This run uses the IHP SG13G2 PDK with a modified .lib file. The gates' delay, capacitance and power values were changed, so the results differ from those of the original IHP SG13G2. The other PDK files (.lef, .gds, wire RC) are unchanged.

File: config.mk
export PLATFORM = ihp-sg13g2
export DESIGN_NAME = multi_parallel_adc_reader
export DESIGN_NICKNAME = d
export VERILOG_FILES = /design/src/rtl/multi_parallel_adc_reader.sv
export SDC_FILE = /design/constraint.sdc
export NUM_CORES = 1
export LEC_CHECK = 0
export ABC_AREA = 1
export BUFFER_PORTS_ARGS = -buffer_cell sg13g2_buf_2
export CORE_MARGIN = 17
export CORE_UTILIZATION = 55
export CTS_BUF_LIST = sg13g2_buf_8
export CTS_CLUSTER_DIAMETER = 100
export DETAILED_ROUTE_END_ITERATION = 6
export GPL_ROUTABILITY_DRIVEN = 0
export LIB_FILES = /design/modified/sg13g2_stdcell_typ_1p20V_25C.lib
export PLACE_DENSITY = 0.82
export SYNTH_ARGS = -nofsm -noshare
export SYNTH_HDL_FRONTEND = slang
export SYNTH_SLANG_ARGS = --single-unit
export TNS_END_PERCENT = 10
File: constraint.sdc
create_clock -name clk -period 1.4 [get_ports clk]
set_input_delay 0 -clock clk [delete_from_list [all_inputs] [get_ports clk]]
set_output_delay 0 -clock clk [all_outputs]
set_load 0.005 [all_outputs]
File: src/rtl/multi_parallel_adc_reader.sv
// Sequencer for N parallel-bus ADCs sharing CONVST, RD and data: one conversion, then one or all reads.
// Define ADC_BUSY_SYNC_EN to pass adc_busy through a 2-flop synchronizer (blanking widens to 3 cycles).
//
// state      | meaning
// IDLE       | waiting for start, bus inactive
// CONVERT    | convst_n low for one cycle
// WAIT_EOC   | blanking, then wait for adc_busy low or timeout
// READ       | cs_n[k] and rd_n low for RD_CYCLES cycles
// RECOVER    | bus released one cycle, sample_valid pulses
module multi_parallel_adc_reader #(
   parameter int N            = 8,
   parameter int DATA_W       = 12,
   parameter int RD_CYCLES    = 2,
   parameter int CONV_TIMEOUT = 64
) (
   input  logic                 clk,
   input  logic                 reset_n,
   input  logic                 start,
   input  logic                 scan,
   input  logic [$clog2(N)-1:0] adc_index,
   input  logic [DATA_W-1:0]    adc_data,
   input  logic                 adc_busy,
   output logic                 convst_n,
   output logic                 rd_n,
   output logic [N-1:0]         cs_n,
   output logic [DATA_W-1:0]    sample_data,
   output logic [$clog2(N)-1:0] sample_index,
   output logic                 sample_valid,
   output logic                 busy,
   output logic                 timeout_err
);

   localparam int IW = $clog2(N);
   localparam int TW = $clog2(CONV_TIMEOUT + 1);
   localparam int RW = $clog2(RD_CYCLES + 1);

   typedef enum logic [2:0] {
      S_IDLE,
      S_CONVERT,
      S_WAIT_EOC,
      S_READ,
      S_RECOVER
   } state_t;

   logic eoc_busy;

`ifdef ADC_BUSY_SYNC_EN
   localparam logic [1:0] BLANK = 2'd3;
   logic [1:0] busy_sync;

   always_ff @(posedge clk or negedge reset_n) begin
      if (!reset_n) busy_sync <= 2'b00;
      else          busy_sync <= {busy_sync[0], adc_busy};
   end
   assign eoc_busy = busy_sync[1];
`else
   localparam logic [1:0] BLANK = 2'd1;
   assign eoc_busy = adc_busy;
`endif

   state_t              state, state_n;
   logic [IW-1:0]       ch, ch_n;
   logic                scan_q, scan_q_n;
   logic [TW-1:0]       tmr, tmr_n;
   logic [1:0]          blank_cnt, blank_cnt_n;
   logic [RW-1:0]       rd_cnt, rd_cnt_n;
   logic                convst_n_n, rd_n_n, sample_valid_n, busy_n, timeout_err_n;
   logic [N-1:0]        cs_n_n;
   logic [DATA_W-1:0]   sample_data_n;
   logic [IW-1:0]       sample_index_n;

   always_ff @(posedge clk or negedge reset_n) begin
      if (!reset_n) begin
         state        <= S_IDLE;
         ch           <= '0;
         scan_q       <= 1'b0;
         tmr          <= '0;
         blank_cnt    <= 2'd0;
         rd_cnt       <= '0;
         convst_n     <= 1'b1;
         rd_n         <= 1'b1;
         cs_n         <= '1;
         sample_data  <= '0;
         sample_index <= '0;
         sample_valid <= 1'b0;
         busy         <= 1'b0;
         timeout_err  <= 1'b0;
      end else begin
         state        <= state_n;
         ch           <= ch_n;
         scan_q       <= scan_q_n;
         tmr          <= tmr_n;
         blank_cnt    <= blank_cnt_n;
         rd_cnt       <= rd_cnt_n;
         convst_n     <= convst_n_n;
         rd_n         <= rd_n_n;
         cs_n         <= cs_n_n;
         sample_data  <= sample_data_n;
         sample_index <= sample_index_n;
         sample_valid <= sample_valid_n;
         busy         <= busy_n;
         timeout_err  <= timeout_err_n;
      end
   end

   always_comb begin
      state_n        = state;
      ch_n           = ch;
      scan_q_n       = scan_q;
      tmr_n          = tmr;
      blank_cnt_n    = blank_cnt;
      rd_cnt_n       = rd_cnt;
      sample_data_n  = sample_data;
      sample_index_n = sample_index;
      sample_valid_n = 1'b0;
      busy_n         = busy;
      timeout_err_n  = timeout_err;

      case (state)
         S_IDLE: begin
            if (start) begin
               scan_q_n      = scan;
               ch_n          = scan ? '0 : adc_index;
               busy_n        = 1'b1;
               timeout_err_n = 1'b0;
               state_n       = S_CONVERT;
            end
         end
         S_CONVERT: begin
            tmr_n       = TW'(CONV_TIMEOUT);
            blank_cnt_n = BLANK;
            state_n     = S_WAIT_EOC;
         end
         S_WAIT_EOC: begin
            // The timer keeps running through blanking so its budget counts from convst.
            if (blank_cnt != 2'd0) begin
               blank_cnt_n = blank_cnt - 2'd1;
               if (tmr > TW'(1)) tmr_n = tmr - 1'b1;
            end else if (!eoc_busy) begin
               rd_cnt_n = RW'(RD_CYCLES - 1);
               state_n  = S_READ;
            end else if (tmr <= TW'(1)) begin
               timeout_err_n = 1'b1;
               busy_n        = 1'b0;
               state_n       = S_IDLE;
            end else begin
               tmr_n = tmr - 1'b1;
            end
         end
         S_READ: begin
            if (rd_cnt == '0) begin
               sample_data_n  = adc_data;
               sample_index_n = ch;
               sample_valid_n = 1'b1;
               state_n        = S_RECOVER;
            end else begin
               rd_cnt_n = rd_cnt - 1'b1;
            end
         end
         S_RECOVER: begin
            if (scan_q && (ch != IW'(N - 1))) begin
               ch_n     = ch + 1'b1;
               rd_cnt_n = RW'(RD_CYCLES - 1);
               state_n  = S_READ;
            end else begin
               busy_n  = 1'b0;
               state_n = S_IDLE;
            end
         end
         default: state_n = S_IDLE;
      endcase

      // Bus strobes follow the next state so they are registered yet aligned with it.
      convst_n_n = (state_n != S_CONVERT);
      rd_n_n     = (state_n != S_READ);
      cs_n_n     = '1;
      if (state_n == S_READ) cs_n_n[ch_n] = 1'b0;
   end

endmodule
File: ihp-sg13g2_excerpts/config.mk
# From ihp-sg13g2/config.mk (excerpt)
# A value set with ?= is a default, which the design's own settings replace.
export DONT_USE_CELLS += \
sg13g2_lgcp_1 \
sg13g2_sighold \
sg13g2_slgcp_1 \
sg13g2_dfrbp_2
export CORE_MARGIN ?= 17.5
export PLACE_DENSITY ?= 0.65
export MIN_ROUTING_LAYER    ?= Metal2
export MAX_ROUTING_LAYER    ?= Metal5
File: ihp-sg13g2_excerpts/tech.lef
# From ihp-sg13g2/lef/sg13g2_tech.lef (excerpt)
LAYER Metal1
  TYPE ROUTING ;
  DIRECTION HORIZONTAL ;
  PITCH 0.42 ;
  WIDTH 0.16 ;
END Metal1
LAYER Metal2
  TYPE ROUTING ;
  DIRECTION VERTICAL ;
  PITCH 0.48 ;
  WIDTH 0.20 ;
END Metal2
LAYER Metal3
  TYPE ROUTING ;
  DIRECTION HORIZONTAL ;
  PITCH 0.42 ;
  WIDTH 0.20 ;
END Metal3
LAYER Metal4
  TYPE ROUTING ;
  DIRECTION VERTICAL ;
  PITCH 0.48 ;
  WIDTH 0.20 ;
END Metal4
LAYER Metal5
  TYPE ROUTING ;
  DIRECTION HORIZONTAL ;
  PITCH 0.42 ;
  WIDTH 0.20 ;
END Metal5
# From ihp-sg13g2/lef/sg13g2_stdcell.lef (excerpt)
SITE CoreSite
  CLASS CORE ;
  SIZE 0.48 BY 3.78 ;
END CoreSite
File: ihp-sg13g2_excerpts/setRC.tcl
# From ihp-sg13g2/setRC.tcl (excerpt)
# kohm/um and pF/um, for estimates until the routed wires are extracted.
set_layer_rc -layer Metal2 -resistance 2.53519E-03 -capacitance 1.69121E-04
set_layer_rc -layer Metal3 -resistance 1.54329E-03 -capacitance 1.82832E-04
set_layer_rc -layer Metal4 -resistance 6.31424E-04 -capacitance 1.66454E-04
set_layer_rc -layer Metal5 -resistance 6.84051E-04 -capacitance 8.57431E-05
set_wire_rc -signal -resistance 2.07259E-03 -capacitance 1.73072E-04
set_wire_rc -clock -resistance 2.48603E-03 -capacitance 1.44812E-04
File: ihp-sg13g2_excerpts/modified/cells.lib
/* modified .lib: these are not the original PDK's values */
/* Excerpt of the modified library that the flow read. Cells: for some kinds of gate, the type with
   the most instances after synthesis of the first run. Some cells of the worst setup path after
   layout of the first run are included. Some of that path's arcs have their delay table, with only
   the index points near the path's slews and loads. Where several tables fit an arc's edges, the
   slowest sets its delay; tables that set no delay on this path are left out. The other tables are
   samples, cut to their first index points. Everything else is left out. */
/* /design/modified/sg13g2_stdcell_typ_1p20V_25C.lib (modified) */
library (sg13g2_stdcell_typ_1p20V_25C) {
  delay_model : table_lookup;
  capacitive_load_unit (1,pf);
  leakage_power_unit : "1pW";
  time_unit : "1ns";
  voltage_unit : "1V";
  nom_voltage : 1.2;
  power_lut_template (POWER_7x7ds1) {
    variable_1 : input_transition_time;
    variable_2 : total_output_net_capacitance;
  }
  lu_table_template (TIMING_DELAY_7x7ds1) {
    variable_1 : input_net_transition;
    variable_2 : total_output_net_capacitance;
  }
  power_lut_template (passive_POWER_7x1ds1) {
    variable_1 : input_transition_time;
  }
  cell (sg13g2_a21oi_1) {
    area : 9.072;
    cell_leakage_power : 105.319;
    pin (Y) {
      direction : "output";
      function : "!((A1*A2)+B1)";
      timing () {
        related_pin : "A1";
        timing_sense : negative_unate;
        timing_type : combinational;
        cell_rise (TIMING_DELAY_7x7ds1) {
          index_1 ("0.0186, 0.0966");
          index_2 ("0.001, 0.0234, 0.039");
          values ( \
            "0.0600451, 0.22874, 0.343982", \
            "0.0929892, 0.270287, 0.386072" \
          );
        }
      }
    }
    pin (A1) {
      direction : "input";
      capacitance : 0.00385782;
    }
    pin (A2) {
      direction : "input";
      capacitance : 0.00390335;
    }
    pin (B1) {
      direction : "input";
      capacitance : 0.00368421;
    }
  }
  cell (sg13g2_and2_1) {
    area : 9.072;
    cell_leakage_power : 140.362;
    pin (X) {
      direction : "output";
      function : "(A*B)";
    }
    pin (A) {
      direction : "input";
      capacitance : 0.00261884;
    }
    pin (B) {
      direction : "input";
      capacitance : 0.0026122;
    }
  }
  cell (sg13g2_and3_1) {
    area : 12.7008;
    pin (X) {
      direction : "output";
      function : "(A*B*C)";
      timing () {
        related_pin : "A";
        timing_sense : positive_unate;
        timing_type : combinational;
        cell_rise (TIMING_DELAY_7x7ds1) {
          index_1 ("0.0186, 0.0966");
          index_2 ("0.001, 0.0234");
          values ( \
            "0.0629303, 0.115856", \
            "0.08519, 0.138473" \
          );
        }
      }
    }
    pin (A) {
      direction : "input";
      capacitance : 0.00261179;
    }
    pin (B) {
      direction : "input";
      capacitance : 0.00258984;
    }
    pin (C) {
      direction : "input";
      capacitance : 0.00259815;
    }
  }
  cell (sg13g2_buf_2) {
    area : 9.072;
    pin (X) {
      direction : "output";
      function : "A";
      timing () {
        related_pin : "A";
        timing_sense : positive_unate;
        timing_type : combinational;
        cell_rise (TIMING_DELAY_7x7ds1) {
          index_1 ("0.174, 0.3294");
          index_2 ("0.001, 0.0468, 0.078");
          values ( \
            "0.109492, 0.177099, 0.217818", \
            "0.142097, 0.213637, 0.253693" \
          );
        }
      }
    }
    pin (A) {
      direction : "input";
      capacitance : 0.00298596;
    }
  }
  cell (sg13g2_buf_4) {
    area : 14.5152;
    cell_leakage_power : 381.21;
    pin (X) {
      direction : "output";
      function : "A";
    }
    pin (A) {
      direction : "input";
      capacitance : 0.00422045;
    }
  }
  cell (sg13g2_dfrbpq_1) {
    area : 48.9888;
    cell_leakage_power : 566.673;
    pin (Q) {
      direction : "output";
      function : "IQ";
      timing () {
        related_pin : "CLK";
        timing_sense : non_unate;
        timing_type : rising_edge;
        cell_fall (TIMING_DELAY_7x7ds1) {
          index_1 ("0.0186, 0.0966");
          index_2 ("0.039, 0.0648");
          values ( \
            "0.187673, 0.231661", \
            "0.216834, 0.2608" \
          );
        }
      }
    }
    pin (CLK) {
      direction : "input";
      capacitance : 0.00301895;
      internal_power () {
        rise_power (passive_POWER_7x1ds1) {
          index_1 ("0.0186, 0.0966");
          values ( \
            "0.0152446, 0.0147115" \
          );
        }
      }
    }
    pin (D) {
      direction : "input";
      capacitance : 0.00154739;
    }
    pin (RESET_B) {
      direction : "input";
      capacitance : 0.00554446;
    }
    ff (IQ,IQN) {
      clear : "RESET_B'";
      clocked_on : "CLK";
      next_state : "D";
    }
  }
  cell (sg13g2_inv_1) {
    area : 5.4432;
    cell_leakage_power : 86.9444;
    pin (Y) {
      direction : "output";
      function : "!(A)";
    }
    pin (A) {
      direction : "input";
      capacitance : 0.00364166;
    }
  }
  cell (sg13g2_inv_8) {
    area : 18.144;
    pin (Y) {
      direction : "output";
      function : "!(A)";
      timing () {
        related_pin : "A";
        timing_sense : negative_unate;
        timing_type : combinational;
        cell_rise (TIMING_DELAY_7x7ds1) {
          index_1 ("0.0966, 0.174");
          index_2 ("0.001, 0.1872");
          values ( \
            "0.0291481, 0.123205", \
            "0.0355052, 0.155843" \
          );
        }
      }
    }
    pin (A) {
      direction : "input";
      capacitance : 0.0285124;
    }
  }
  cell (sg13g2_mux2_1) {
    area : 18.144;
    cell_leakage_power : 194.608;
    pin (X) {
      direction : "output";
      function : "(!S*A0)+(S*A1)";
      timing () {
        related_pin : "S";
        timing_sense : negative_unate;
        timing_type : combinational;
        when : "(A0 * !A1)";
        cell_fall (TIMING_DELAY_7x7ds1) {
          index_1 ("0.0966, 0.174");
          index_2 ("0.001, 0.0234, 0.039");
          values ( \
            "0.113515, 0.157078, 0.181002", \
            "0.127556, 0.171041, 0.195064" \
          );
        }
      }
      internal_power () {
        related_pin : "S";
        rise_power (POWER_7x7ds1) {
          index_1 ("0.0186, 0.0966");
          index_2 ("0.001, 0.0234");
          values ( \
            "0.00771525, 0.00803876", \
            "0.00763762, 0.00794472" \
          );
        }
      }
    }
    pin (A0) {
      direction : "input";
      capacitance : 0.00397619;
    }
    pin (A1) {
      direction : "input";
      capacitance : 0.00412499;
    }
    pin (S) {
      direction : "input";
      capacitance : 0.00722194;
    }
  }
  cell (sg13g2_nand2_1) {
    area : 7.2576;
    cell_leakage_power : 70.6837;
    pin (Y) {
      direction : "output";
      function : "!(A*B)";
      timing () {
        related_pin : "A";
        timing_sense : negative_unate;
        timing_type : combinational;
        cell_rise (TIMING_DELAY_7x7ds1) {
          index_1 ("0.0186, 0.0966, 0.174");
          index_2 ("0.001, 0.0234, 0.039");
          values ( \
            "0.0258985, 0.0990207, 0.148309", \
            "0.0498244, 0.147645, 0.198692", \
            "0.0617644, 0.186171, 0.243315" \
          );
        }
      }
    }
    pin (A) {
      direction : "input";
      capacitance : 0.00285707;
    }
    pin (B) {
      direction : "input";
      capacitance : 0.00294834;
    }
  }
  cell (sg13g2_nor2_1) {
    area : 7.2576;
    cell_leakage_power : 117.751;
    pin (Y) {
      direction : "output";
      function : "!(A+B)";
    }
    pin (A) {
      direction : "input";
      capacitance : 0.00434817;
    }
    pin (B) {
      direction : "input";
      capacitance : 0.00417426;
    }
  }
  cell (sg13g2_nor2_2) {
    area : 10.8864;
    pin (Y) {
      direction : "output";
      function : "!(A+B)";
      timing () {
        related_pin : "B";
        timing_sense : negative_unate;
        timing_type : combinational;
        cell_rise (TIMING_DELAY_7x7ds1) {
          index_1 ("0.0186, 0.0966");
          index_2 ("0.039, 0.0648");
          values ( \
            "0.153673, 0.232947", \
            "0.190721, 0.270549" \
          );
        }
      }
    }
    pin (A) {
      direction : "input";
      capacitance : 0.00829875;
    }
    pin (B) {
      direction : "input";
      capacitance : 0.00801418;
    }
  }
  cell (sg13g2_o21ai_1) {
    area : 9.072;
    cell_leakage_power : 110.177;
    pin (Y) {
      direction : "output";
      function : "!((A1+A2)*B1)";
      timing () {
        related_pin : "A1";
        timing_sense : negative_unate;
        timing_type : combinational;
        cell_rise (TIMING_DELAY_7x7ds1) {
          index_1 ("0.0186, 0.0966, 0.174");
          index_2 ("0.001, 0.0234");
          values ( \
            "0.0474575, 0.158775", \
            "0.0676973, 0.181783", \
            "0.0808576, 0.201473" \
          );
        }
      }
      internal_power () {
        related_pin : "B1";
        rise_power (POWER_7x7ds1) {
          index_1 ("0.0186, 0.0966, 0.174");
          index_2 ("0.001, 0.0234");
          values ( \
            "0.00233029, 0.00303695", \
            "0.00211926, 0.00271218", \
            "0.00232328, 0.00251313" \
          );
        }
      }
    }
    pin (A1) {
      direction : "input";
      capacitance : 0.00360756;
    }
    pin (A2) {
      direction : "input";
      capacitance : 0.00357444;
    }
    pin (B1) {
      direction : "input";
      capacitance : 0.0034343;
    }
  }
  cell (sg13g2_or2_1) {
    area : 9.072;
    cell_leakage_power : 114.895;
    pin (X) {
      direction : "output";
      function : "(A+B)";
      timing () {
        related_pin : "A";
        timing_sense : positive_unate;
        timing_type : combinational;
        cell_rise (TIMING_DELAY_7x7ds1) {
          index_1 ("0.0186, 0.0966");
          index_2 ("0.001, 0.0234, 0.039");
          values ( \
            "0.0496027, 0.10766, 0.145881", \
            "0.0823068, 0.140825, 0.179092" \
          );
        }
      }
    }
    pin (A) {
      direction : "input";
      capacitance : 0.0029625;
    }
    pin (B) {
      direction : "input";
      capacitance : 0.00275654;
    }
  }
  cell (sg13g2_xnor2_1) {
    area : 14.5152;
    cell_leakage_power : 138.285;
    pin (Y) {
      direction : "output";
      function : "!(A^B)";
      timing () {
        related_pin : "A";
        timing_sense : non_unate;
        timing_type : combinational;
        cell_rise (TIMING_DELAY_7x7ds1) {
          index_1 ("0.0186, 0.0966");
          index_2 ("0.001, 0.0234, 0.039");
          values ( \
            "0.0369893, 0.126762, 0.187916", \
            "0.0557177, 0.148636, 0.210038" \
          );
        }
      }
    }
    pin (A) {
      direction : "input";
      capacitance : 0.00668993;
    }
    pin (B) {
      direction : "input";
      capacitance : 0.00605509;
    }
  }
}
Results with the modified .lib:
Use of the excerpt's cells after synthesis of the first run.
Cells by type: dfrbpq_1 (count 45, area of all instances 2204.5 µm²); inv_1 (count 36, area of all instances 196.0 µm²); o21ai_1 (count 32, area of all instances 290.3 µm²); nand2_1 (count 25, area of all instances 181.4 µm²); and2_1 (count 17, area of all instances 154.2 µm²); mux2_1 (count 12, area of all instances 217.7 µm²); nor2_1 (count 12, area of all instances 87.1 µm²); and3_1 (count 7, area of all instances 88.9 µm²); nor2_2 (count 4, area of all instances 43.5 µm²); a21oi_1 (count 4, area of all instances 36.3 µm²); inv_8 (count 2, area of all instances 36.3 µm²); buf_4 (count 2, area of all instances 29.0 µm²); xnor2_1 (count 2, area of all instances 29.0 µm²); or2_1 (count 1, area of all instances 9.1 µm²); other types (8) (count 20, area of all instances 210.4 µm²); total (count 221, area of all instances 3813.8 µm²).

Cell delays on the worst setup path of the routed design of the first run. Loads are pin plus wire capacitance. Wire resistance can move a delay away from a plain table lookup.

Path kind: reg2reg. Clock arrival at the launching flip-flop: 0.1598 ns.

Arc by arc: dfrbpq_1 (arc CLK->Q, edge in and out rise->fall, wire delay to the input 0.0000 ns, slew at the input 0.0253 ns, fanout 6, output load 0.0512 pF, cell delay 0.2105 ns, output arrival 0.3703 ns); inv_8 (arc A->Y, edge in and out fall->rise, wire delay to the input 0.0007 ns, slew at the input 0.1243 ns, fanout 6, output load 0.0269 pF, cell delay 0.0458 ns, output arrival 0.4168 ns); and3_1 (arc A->X, edge in and out rise->rise, wire delay to the input 0.0000 ns, slew at the input 0.0365 ns, fanout 2, output load 0.0073 pF, cell delay 0.0830 ns, output arrival 0.4998 ns); inv_1 (arc A->Y, edge in and out rise->fall, wire delay to the input 0.0000 ns, slew at the input 0.0336 ns, fanout 2, output load 0.0127 pF, cell delay 0.0521 ns, output arrival 0.5519 ns); nor2_2 (arc B->Y, edge in and out fall->rise, wire delay to the input 0.0000 ns, slew at the input 0.0454 ns, fanout 7, output load 0.0518 pF, cell delay 0.2052 ns, output arrival 0.7571 ns); buf_2 (arc A->X, edge in and out rise->rise, wire delay to the input 0.0008 ns, slew at the input 0.2400 ns, fanout 8, output load 0.0720 pF, cell delay 0.2247 ns, output arrival 0.9825 ns); mux2_1 (arc S->X, edge in and out rise->fall, wire delay to the input 0.0012 ns, slew at the input 0.1430 ns, fanout 1, output load 0.0053 pF, cell delay 0.1303 ns, output arrival 1.1141 ns).

Arrival time: 1.1142 ns. Required time: 1.4722 ns. Slack: 0.3580 ns.

Results with the modified .lib:
==> flow_metrics.env, run 1 <==
export IMPL_drv_fanout=0
export IMPL_h_tree_depth=3
export IMPL_clockBufferDepth=2
export IMPL_grt_pass1_vias=1679
export IMPL_status="completed"
export IMPL_maxSlewViolCount=0
export IMPL_synth_cells=221
export IMPL_path_max_fanout=8
export IMPL_p_switching_mw=1.38
export IMPL_finalCriticalPeriod_ns=1.04
export IMPL_avgSynthCellArea_um2=17.3
export IMPL_fp_dieW_um=117
export IMPL_cts_resized=0
export IMPL_ys_top_cells_by_count="dfrbpq_1 (45), inv_1 (36), o21ai_1 (32)"
export IMPL_core_region_area_um2=6550
export IMPL_cts_buffers_inserted=9
export IMPL_wl_um=6580
export IMPL_clkTransAtPathRegs_ns=0.03
export IMPL_grt_remaining_overflow=0
export IMPL_clk_latency_ns=0.16
export IMPL_synth_seq_cells=45
export IMPL_hold_ws_ns=0.0246
export IMPL_min_to="ch[0]$_DFF_PN0_"
export IMPL_firstDrtPassIters=4
export IMPL_swShare=0.227
export IMPL_hp_start="adc_index[0]"
export IMPL_p_leak_nw=170
export IMPL_place_area_um2=4290
export IMPL_worstRegToRegCells=6
export IMPL_cts_tree="built"
export IMPL_drive_gt1_frac=0.236
export IMPL_n_tap_cell=0
export IMPL_rsz0062_at_grt="no"
export IMPL_synth_top_area_frac=0.578
export IMPL_grt_total_usage=0.0690
export IMPL_ys_seq_area_frac=0.578
export IMPL_ant_nets=0
export IMPL_worst_r2r_setup_slack_ns=0.36
export IMPL_clock_sinks=45
export IMPL_syn_area_um2=3810
export IMPL_final_util=0.720
export IMPL_tightest_slew_ns=0.240
export IMPL_die_h_um=117
export IMPL_setup_viol=0
export IMPL_seq_power_share=0.593
export IMPL_finalHoldViolCount=0
export IMPL_grt_max_degree=9
export IMPL_synthToLayoutAreaGrowth_pct=23.7
export IMPL_powerDensity_nw_per_um2=1290
export IMPL_r2r_start="sample_valid$_DFF_PN0_"
export IMPL_synth_warnings=1
export IMPL_p_clk_frac=0.157
export IMPL_drtIter0Drc=98
export IMPL_dieArea_um2=13800
export IMPL_drc=0
export IMPL_synth_flop_cell="dfrbpq_1"
export IMPL_cp_top_family="buffers and inverters"
export IMPL_worstPathCellList="inv_8 -> and3_1 -> inv_1 -> nor2_2 -> buf_2 -> mux2_1"
export IMPL_grt_pass1_wl_um=10600
export IMPL_n_antenna_cell=0
export IMPL_p_comb_frac=0.249
export IMPL_hp_class="in -> reg"
export IMPL_synth_most_common_cell="dfrbpq_1"
export IMPL_finalClockSkew_ns=0.00395
export IMPL_post_route_cell_area_um2=4720
export IMPL_ios=48
export IMPL_cp_required_ns=1.47
export IMPL_yosys_area_top_type="dfrbpq_1"
export IMPL_cp_num_buf_inv=3
export IMPL_r2r_end="sample_data[4]$_DFFE_PN0P_"
export IMPL_wire_per_inst_um=21.9
export IMPL_portBuffers=47
export IMPL_antenna_found_initial=0
export IMPL_slew_headroom=0.904
export IMPL_critPathCaptureType="flop"
export IMPL_post_cts_setup_buffer_count=0
export IMPL_rows=21
export IMPL_nNetsFinal=320
export IMPL_vias=1635
export IMPL_syn_nets=241
export IMPL_slowest_delay_ns=0.22
export IMPL_cap_violations=0
export IMPL_fmax_mhz=960
export IMPL_holdPathStages=3
export IMPL_cp_arrival_ns=1.11
export IMPL_fin_setup_tns_ns=0
export IMPL_p_int_mw=4.71
export IMPL_start_kind="flop"
export IMPL_dp_slack_ns=0.358
export IMPL_ys_top_cells_by_area="dfrbpq_1 (58%), o21ai_1 (7.6%), mux2_1 (5.7%)"
export IMPL_critical_path_class="reg -> reg"
export IMPL_fin_crit_sh=0.744
export IMPL_critical_path_slowest_cell="buf_2"
export IMPL_synth_distinct_cells=22
export IMPL_fin_ws_ns=0.358
export IMPL_hpwl_um=5070
export IMPL_setup_worst_path_start="sample_valid$_DFF_PN0_"
export IMPL_viasPerCell=5.43
export IMPL_cts_root_buf="buf_8"
export IMPL_start_util=0.582
export IMPL_peakVddDrop_mv=9.06
[cell type report]
class | instances | area, µm²
Fill cell | 307 | 1830
Clock buffer | 9 | 212
Sequential cell | 45 | 2200
Clock inverter | 3 | 16.3
Inverter | 38 | 232
Multi-Input combinational cell | 136 | 1350
Timing Repair Buffer | 70 | 706
[worst reg2reg max path, stage by stage, from the launching register on]
cell and delay (ns):
dfrbpq_1 0.21, inv_8 0.05, and3_1 0.08, inv_1 0.05, nor2_2 0.21, buf_2 0.23
mux2_1 0.13
[power by group through the flow]
| stage | sequential (mW) | combinational (mW) | clock (mW) |
|---|---|---|---|
| after global routing | 3.65 | 1.70 | 1.02 |
| after CTS | 3.61 | 1.52 | 0.967 |
| final | 3.61 | 1.52 | 0.958 |
| after global placement | 3.62 | 1.45 | 0 |
| after detailed placement | 3.63 | 1.49 | 0 |
| after floorplan | 3.58 | 1.00 | 0 |
[stage by stage]
stage / std cells / total power [mW]
final: 301 / 6.09
after global routing: 301 / 6.37
after CTS: 301 / 6.10
after detailed placement: 277 / 5.12
after global placement: 277 / 5.07
after floorplan: 221 / 4.58
[how the worst max path moves through the flow]
stage,cells past startpoint,end
CTS,6,sample_data[10]$_DFFE_PN0P_
global route,8,cs_n[5]$_DFF_PN1_
global placement,6,sample_data[6]$_DFFE_PN0P_
floorplan,8,cs_n[6]$_DFF_PN1_
finish,6,sample_data[4]$_DFFE_PN0P_
detailed placement,6,sample_data[0]$_DFFE_PN0P_
[per-layer routing]
layer | wire, µm | track usage
Metal2 | 3960 | 0.194
Metal3 | 2540 | 0.0951
Metal4 | 79 | 0
Metal5 | 0 | 0
[cells in the final DEF, fill, tap and decap left out, types with 2 or more instances in the layout]
master,count
dfrbpq_1,45
xnor2_1,2
nand3_1,5
mux2_1,12
inv_8,2
nand2_1,25
and2_1,17
buf_8,9
inv_1,39
and3_2,2
a21oi_1,4
nand2_2,5
o21ai_1,32
and3_1,7
buf_1,9
nor3_1,4
buf_2,49
nor2_2,4
nor2_1,12
dlygate4sd3_1,12
[flip-flops by register name (all words and copies together) (netlist names)]
register      flops
sample_valid      1
convst_n          1
cs_n              8
tmr               7
busy              1
rd_cnt            2
state             2
timeout_err       1
sample_index      3
rd_n              1
blank_cnt         2
scan_q            1
ch                3
sample_data      12
[cell families (layout without fill, tap and decap cells)]
logic type / after synthesis / count (layout) / share of synthesized area
simple gates: 84 / 84 / 0.196
flops: 45 / 45 / 0.578
buf+inv: 40 / 120 / 0.0685
compound gates: 37 / 37 / 0.0885
mux: 12 / 12 / 0.0571
xor+xnor: 3 / 3 / 0.0114
[timing repair]
item                       CTS  global route
setup endpoints to repair    0             0
hold endpoints to repair    12             0
hold buffers                12             0
Note: power is estimated with default switching activity, not from simulation.
==> inputs of run 2 (changes only) <==
==> constraint.sdc (replaced) <==
create_clock -name clk -period 1 [get_ports clk]
set_input_delay 0 -clock clk [delete_from_list [all_inputs] [get_ports clk]]
set_output_delay 0 -clock clk [all_outputs]
set_load 0.005 [all_outputs]
Results with the modified .lib:
==> flow_metrics.env, run 2 (same netlist as run 1, synthesis figures left out) <==
export IMPL_critPathCaptureType="flop"
export IMPL_fp_dieW_um=117
export IMPL_path_max_fanout=5
export IMPL_wire_per_inst_um=21.6
export IMPL_ios=48
export IMPL_start_kind="flop"
export IMPL_cap_violations=0
export IMPL_layout_cells_non_filler=317
export IMPL_synthToLayoutAreaGrowth_pct=27.8
export IMPL_finalCriticalPeriod_ns=0.943
export IMPL_largest_reg_flops=12
export IMPL_slew_headroom=0.914
export IMPL_cts_root_buf="buf_8"
export IMPL_fin_crit_sh=0.943
export IMPL_antenna_found_initial=0
export IMPL_peakVddDrop_mv=17.9
export IMPL_n_antenna_cell=0
export IMPL_top_register="sample_data"
export IMPL_top_regs="sample_data (12), cs_n (8), tmr (7)"
export IMPL_n_tap_cell=0
export IMPL_h_tree_depth=3
export IMPL_tightest_slew_ns=0.215
export IMPL_hpwl_um=5030
export IMPL_dp_slack_ns=0.0189
export IMPL_dpl_cell_count=284
export IMPL_clock_sinks=45
export IMPL_rsz0062_at_grt="yes"
export IMPL_top_layer_used="Metal4"
export IMPL_die_h_um=117
export IMPL_hp_class="in -> reg"
export IMPL_wl_metal4_um=241
export IMPL_dr_wl_metal3_um=2690
export IMPL_firstDrtPassIters=4
export IMPL_register_area_um2=2210
export IMPL_layout_common_cells="buf_2 (49), dfrbpq_1 (42), inv_1 (39)"
export IMPL_drv_fanout=0
export IMPL_drive_gt1_frac=0.252
export IMPL_rows=21
export IMPL_nNetsFinal=336
export IMPL_grt_total_usage=0.0708
export IMPL_wl_um=6860
export IMPL_portBuffers=47
export IMPL_fmax_mhz=1060
export IMPL_grt_pass1_vias=1798
export IMPL_critical_path_class="reg -> reg"
export IMPL_viasPerCell=5.47
export IMPL_fin_ws_ns=0.0566
export IMPL_setup_viol=0
export IMPL_ant_nets=0
export IMPL_cts_buffers_inserted=9
export IMPL_clockBufferDepth=2
export IMPL_p_leak_nw=166
export IMPL_final_common_cell="buf_2"
export IMPL_finalClockSkew_ns=0.00408
export IMPL_status="completed"
export IMPL_start_util=0.582
export IMPL_finalHoldViolCount=0
export IMPL_cp_arrival_ns=1.02
export IMPL_drtIter0Drc=147
export IMPL_clkTransAtPathRegs_ns=0.03
export IMPL_nFillCells=282
export IMPL_drc=0
export IMPL_grt_remaining_overflow=0
export IMPL_totalPowerFinal_mw=8.74
export IMPL_multi_input_area_um2=1360
export IMPL_cp_required_ns=1.07
export IMPL_maxSlewViolCount=0
export IMPL_grt_max_degree=9
export IMPL_cts_tree="built"
export IMPL_grt_pass1_wl_um=10900
export IMPL_dieArea_um2=13800
export IMPL_vias=1735
export IMPL_clk_latency_ns=0.16
export IMPL_powerDensity_nw_per_um2=1790
export IMPL_wl_metal2_um=3920
export IMPL_core_region_area_um2=6550
## run 2: changes by cell type in the layout (fill, tap and decap cells not counted), sizes merged
cell / before / now
buf: 67 / 83
## run 2: worst paths after layout
path | from | endpoint | slack, ns | cells past startpoint
min in group asynchronous | reset_n | tmr[3]$_DFFE_PN0P_ | 0.17 | 2
worst min register to register | rd_cnt[1]$_DFFE_PN0P_ | rd_cnt[1]$_DFFE_PN0P_ | 0.21 | 1
worst max register to register | state[0]$_DFF_PN0_ | cs_n[1]$_DFF_PN1_ | 0.06 | 8
max in group asynchronous | reset_n | tmr[0]$_DFFE_PN0P_ | 0.69 | 2
worst max-delay path | state[0]$_DFF_PN0_ | cs_n[1]$_DFF_PN1_ | 0.06 | 8
worst min-delay path | adc_index[0] | ch[0]$_DFF_PN0_ | 0.01 | 3
## run 2: cell type report
type | count | area share
clock buffer | 9 | 0.0436
clock inverter | 3 | 0.00335
inverter | 38 | 0.0477
multi-input combinational | 136 | 0.280
sequential | 45 | 0.453
timing repair buffer | 86 | 0.172
## run 2: power by group
part / total [mW] / switching, mW / internal, mW
sequential: 5.06 / 0.334 / 4.73
clock: 1.33 / 0.468 / 0.862
combinational: 2.35 / 1.19 / 1.15
## run 2: what timing repair did
item / CTS / global route
gates resized for setup: 1 / 8
setup buffers: 0 / 9
endpoints found under the hold margin: 12 / 0
setup endpoints to repair: 3 / 19
hold buffers: 12 / 0
pin swaps: 0 / 7
## run 2: critical path, cell delays in order (launching register included)
cell and delay [ns]:
dfrbpq_2 0.17, nor2_2 0.13, and3_2 0.14, nand2_2 0.06
inv_1 0.08, nand2_2 0.07, o21ai_1 0.04, and2_1 0.10
and2_1 0.06
## run 2: through the flow
stage | hold WS (ns) | setup TNS [ns] | utilization | cell area (µm²)
2_1_floorplan | 0.0747 | 0 | - | 3810
3_3_place_gp | 0.146 | 0 | 0.665 | 4360
3_5_place_dp | 0.146 | 0 | 0.665 | 4360
4_1_cts | 0.0199 | 0 | 0.731 | 4790
5_1_grt | 0.0115 | -0.264 | 0.744 | 4870
6_report | 0.0108 | 0 | 0.744 | 4870
## run 2: metal layers
metal	track usage	vias to the layer above
Metal5	0	-
Metal3	0.104	45
Metal4	0.00241	0
Metal2	0.187	755
Metal1	-	935
==> inputs of run 3 (changes only) <==
--- a/config.mk
+++ b/config.mk
@@ -8,13 +8,12 @@
 export ABC_AREA = 1
 export BUFFER_PORTS_ARGS = -buffer_cell sg13g2_buf_2
 export CORE_MARGIN = 17
-export CORE_UTILIZATION = 55
+export CORE_UTILIZATION = 40
 export CTS_BUF_LIST = sg13g2_buf_8
 export CTS_CLUSTER_DIAMETER = 100
 export DETAILED_ROUTE_END_ITERATION = 6
 export GPL_ROUTABILITY_DRIVEN = 0
 export LIB_FILES = /design/modified/sg13g2_stdcell_typ_1p20V_25C.lib
-export PLACE_DENSITY = 0.82
 export SYNTH_ARGS = -nofsm -noshare
 export SYNTH_HDL_FRONTEND = slang
 export SYNTH_SLANG_ARGS = --single-unit
Results with the modified .lib:
==> flow_metrics.env, run 3 (same netlist as run 1, synthesis figures left out) <==
export IMPL_drc=0
export IMPL_grt_pass1_wl_um=10800
export IMPL_top_register="sample_data"
export IMPL_grt_max_degree=9
export IMPL_fin_ws_ns=0.0748
export IMPL_dp_slack_ns=0.0243
export IMPL_synthToLayoutAreaGrowth_pct=28.2
export IMPL_n_antenna_cell=0
export IMPL_fin_crit_sh=0.925
export IMPL_tightest_slew_ns=0.228
export IMPL_vias=1666
export IMPL_wire_per_inst_um=20.8
export IMPL_setup_worst_path_start="state[0]$_DFF_PN0_"
export IMPL_hp_start="adc_index[0]"
export IMPL_final_util=0.534
export IMPL_maxSlewViolCount=0
export IMPL_rsz0062_at_grt="yes"
export IMPL_start_util=0.416
export IMPL_cap_violations=0
export IMPL_ant_nets=0
export IMPL_critical_path_slowest_cell="dfrbpq_2"
export IMPL_grt_util_metal4=0.00298
export IMPL_grt_total_usage=0.0561
export IMPL_firstDrtPassIters=4
export IMPL_start_kind="flop"
export IMPL_crit_top_cell="nand2_2"
export IMPL_viasPerCell=5.27
export IMPL_finalHoldViolCount=0
export IMPL_grt_pass1_vias=1756
export IMPL_cts_root_buf="buf_8"
export IMPL_powerDensity_nw_per_um2=1780
export IMPL_status="completed"
export IMPL_fp_dieW_um=132
export IMPL_clk_latency_ns=0.16
export IMPL_antenna_found_initial=0
export IMPL_cp_required_ns=1.08
export IMPL_finalClockSkew_ns=0.00183
export IMPL_metal3_usage=0.0817
export IMPL_path_max_fanout=6
export IMPL_nFillCells=529
export IMPL_clock_sinks=45
export IMPL_n_tap_cell=0
export IMPL_clockBufferDepth=2
export IMPL_top_regs="sample_data (12), cs_n (8), tmr (7)"
export IMPL_worstPathCellList="inv_8 -> nand3_1 -> nor2_2 -> nand2_2 -> nand2_2 -> and3_2 -> and2_1"
export IMPL_cp_arrival_ns=1.00
export IMPL_slew_headroom=0.909
export IMPL_cts_buffers_inserted=9
export IMPL_layout_cells_non_filler=316
export IMPL_totalPowerFinal_mw=8.69
export IMPL_wl_um=6580
export IMPL_rows=25
export IMPL_core_region_area_um2=9160
export IMPL_p_leak_nw=355
export IMPL_metal2_usage=0.149
export IMPL_cts_tree="built"
export IMPL_peakVddDrop_mv=14.7
export IMPL_slowest_delay_ns=0.17
export IMPL_dieArea_um2=17300
export IMPL_r2r_start="state[0]$_DFF_PN0_"
export IMPL_drv_fanout=0
export IMPL_setup_viol=0
export IMPL_layout_common_cells="buf_2 (50), dfrbpq_1 (42), inv_1 (38)"
export IMPL_hpwl_um=5060
export IMPL_hp_class="in -> reg"
export IMPL_drtIter0Drc=85
export IMPL_nNetsFinal=335
export IMPL_grt_remaining_overflow=0
export IMPL_clkTransAtPathRegs_ns=0.03
export IMPL_largest_reg_flops=12
export IMPL_critPathCaptureType="flop"
export IMPL_dpl_cell_count=289
export IMPL_finalCriticalPeriod_ns=0.925
export IMPL_portBuffers=47
export IMPL_h_tree_depth=3
export IMPL_die_h_um=132
export IMPL_fmax_mhz=1080
export IMPL_ios=48
export IMPL_drive_gt1_frac=0.269
export IMPL_critical_path_class="reg -> reg"
export IMPL_final_common_cell="buf_2"
export IMPL_grt_busiest_layer="Metal2"
==> run 3: changes by cell type in the layout (fill, tap and decap cells not counted) <==
| cell | previous run | this run |
|---|---|---|
| and2_1 | 16 | 15 |
| inv_1 | 39 | 38 |
| buf_1 | 24 | 20 |
| buf_2 | 49 | 50 |
| inv_2 | 0 | 1 |
| nand2_2 | 8 | 7 |
| nor3_1 | 4 | 3 |
| and2_2 | 1 | 2 |
| nor3_2 | 0 | 1 |
| buf_4 | 0 | 2 |
| nand2_1 | 22 | 23 |
==> run 3: stage by stage <==
step / hold slack, ns / cell area (µm²) / setup TNS [ns]
floorplan: 0.0747 / 3810 / 0
global placement: 0.146 / 4410 / 0
detailed placement: 0.146 / 4410 / 0
CTS: 0.0148 / 4840 / 0
global route: 0.0102 / 4890 / -0.00409
finish: 0.0108 / 4890 / 0
==> run 3: path summary, 6_finish.rpt <==
check / endpoint / slack, ns / cells past startpoint
min in group asynchronous: sample_data[11]$_DFFE_PN0P_ / 0.03 / 1
max in group asynchronous: sample_index[2]$_DFFE_PN0P_ / 0.65 / 3
max reg2reg: cs_n[0]$_DFF_PN1_ / 0.07 / 7
max: cs_n[0]$_DFF_PN1_ / 0.07 / 7
min: ch[0]$_DFF_PN0_ / 0.01 / 3
min reg2reg: rd_cnt[1]$_DFFE_PN0P_ / 0.21 / 1
==> run 3: what timing repair did <==
| item | in CTS | in global routing |
|---|---|---|
| endpoints found under the hold margin | 12 | 0 |
| gates resized for setup | 0 | 11 |
| setup buffers | 0 | 3 |
| endpoints found under the setup margin | 0 | 17 |
| hold buffers | 12 | 0 |
==> run 3: cell type report <==
class	count	area (µm²)	area share
clock buffers	9	212	0.0434
inverters	38	234	0.0479
flip-flops and latches	45	2210	0.452
clock inverters	3	16.3	0.00334
multi-input cells	136	1370	0.280
repair buffers	85	847	0.173
==> run 3: power by group <==
part	internal, mW	switching, mW
logic	1.15	1.16
registers	4.73	0.321
clock network	0.862	0.473
==> run 3: layer usage <==
metal | wire (µm) | vias to the layer above
Metal5 | 0 | -
Metal3 | 2680 | 18
Metal4 | 151 | 0
Metal2 | 3740 | 715
Metal1 | - | 933
==> run 3: critical path, delay by kind of cell, from the launching register on <==
family                 cells  cell delay, ns
AND/OR/NAND/NOR            6            0.63
flip-flops                 1            0.17
buffers and inverters      1            0.03
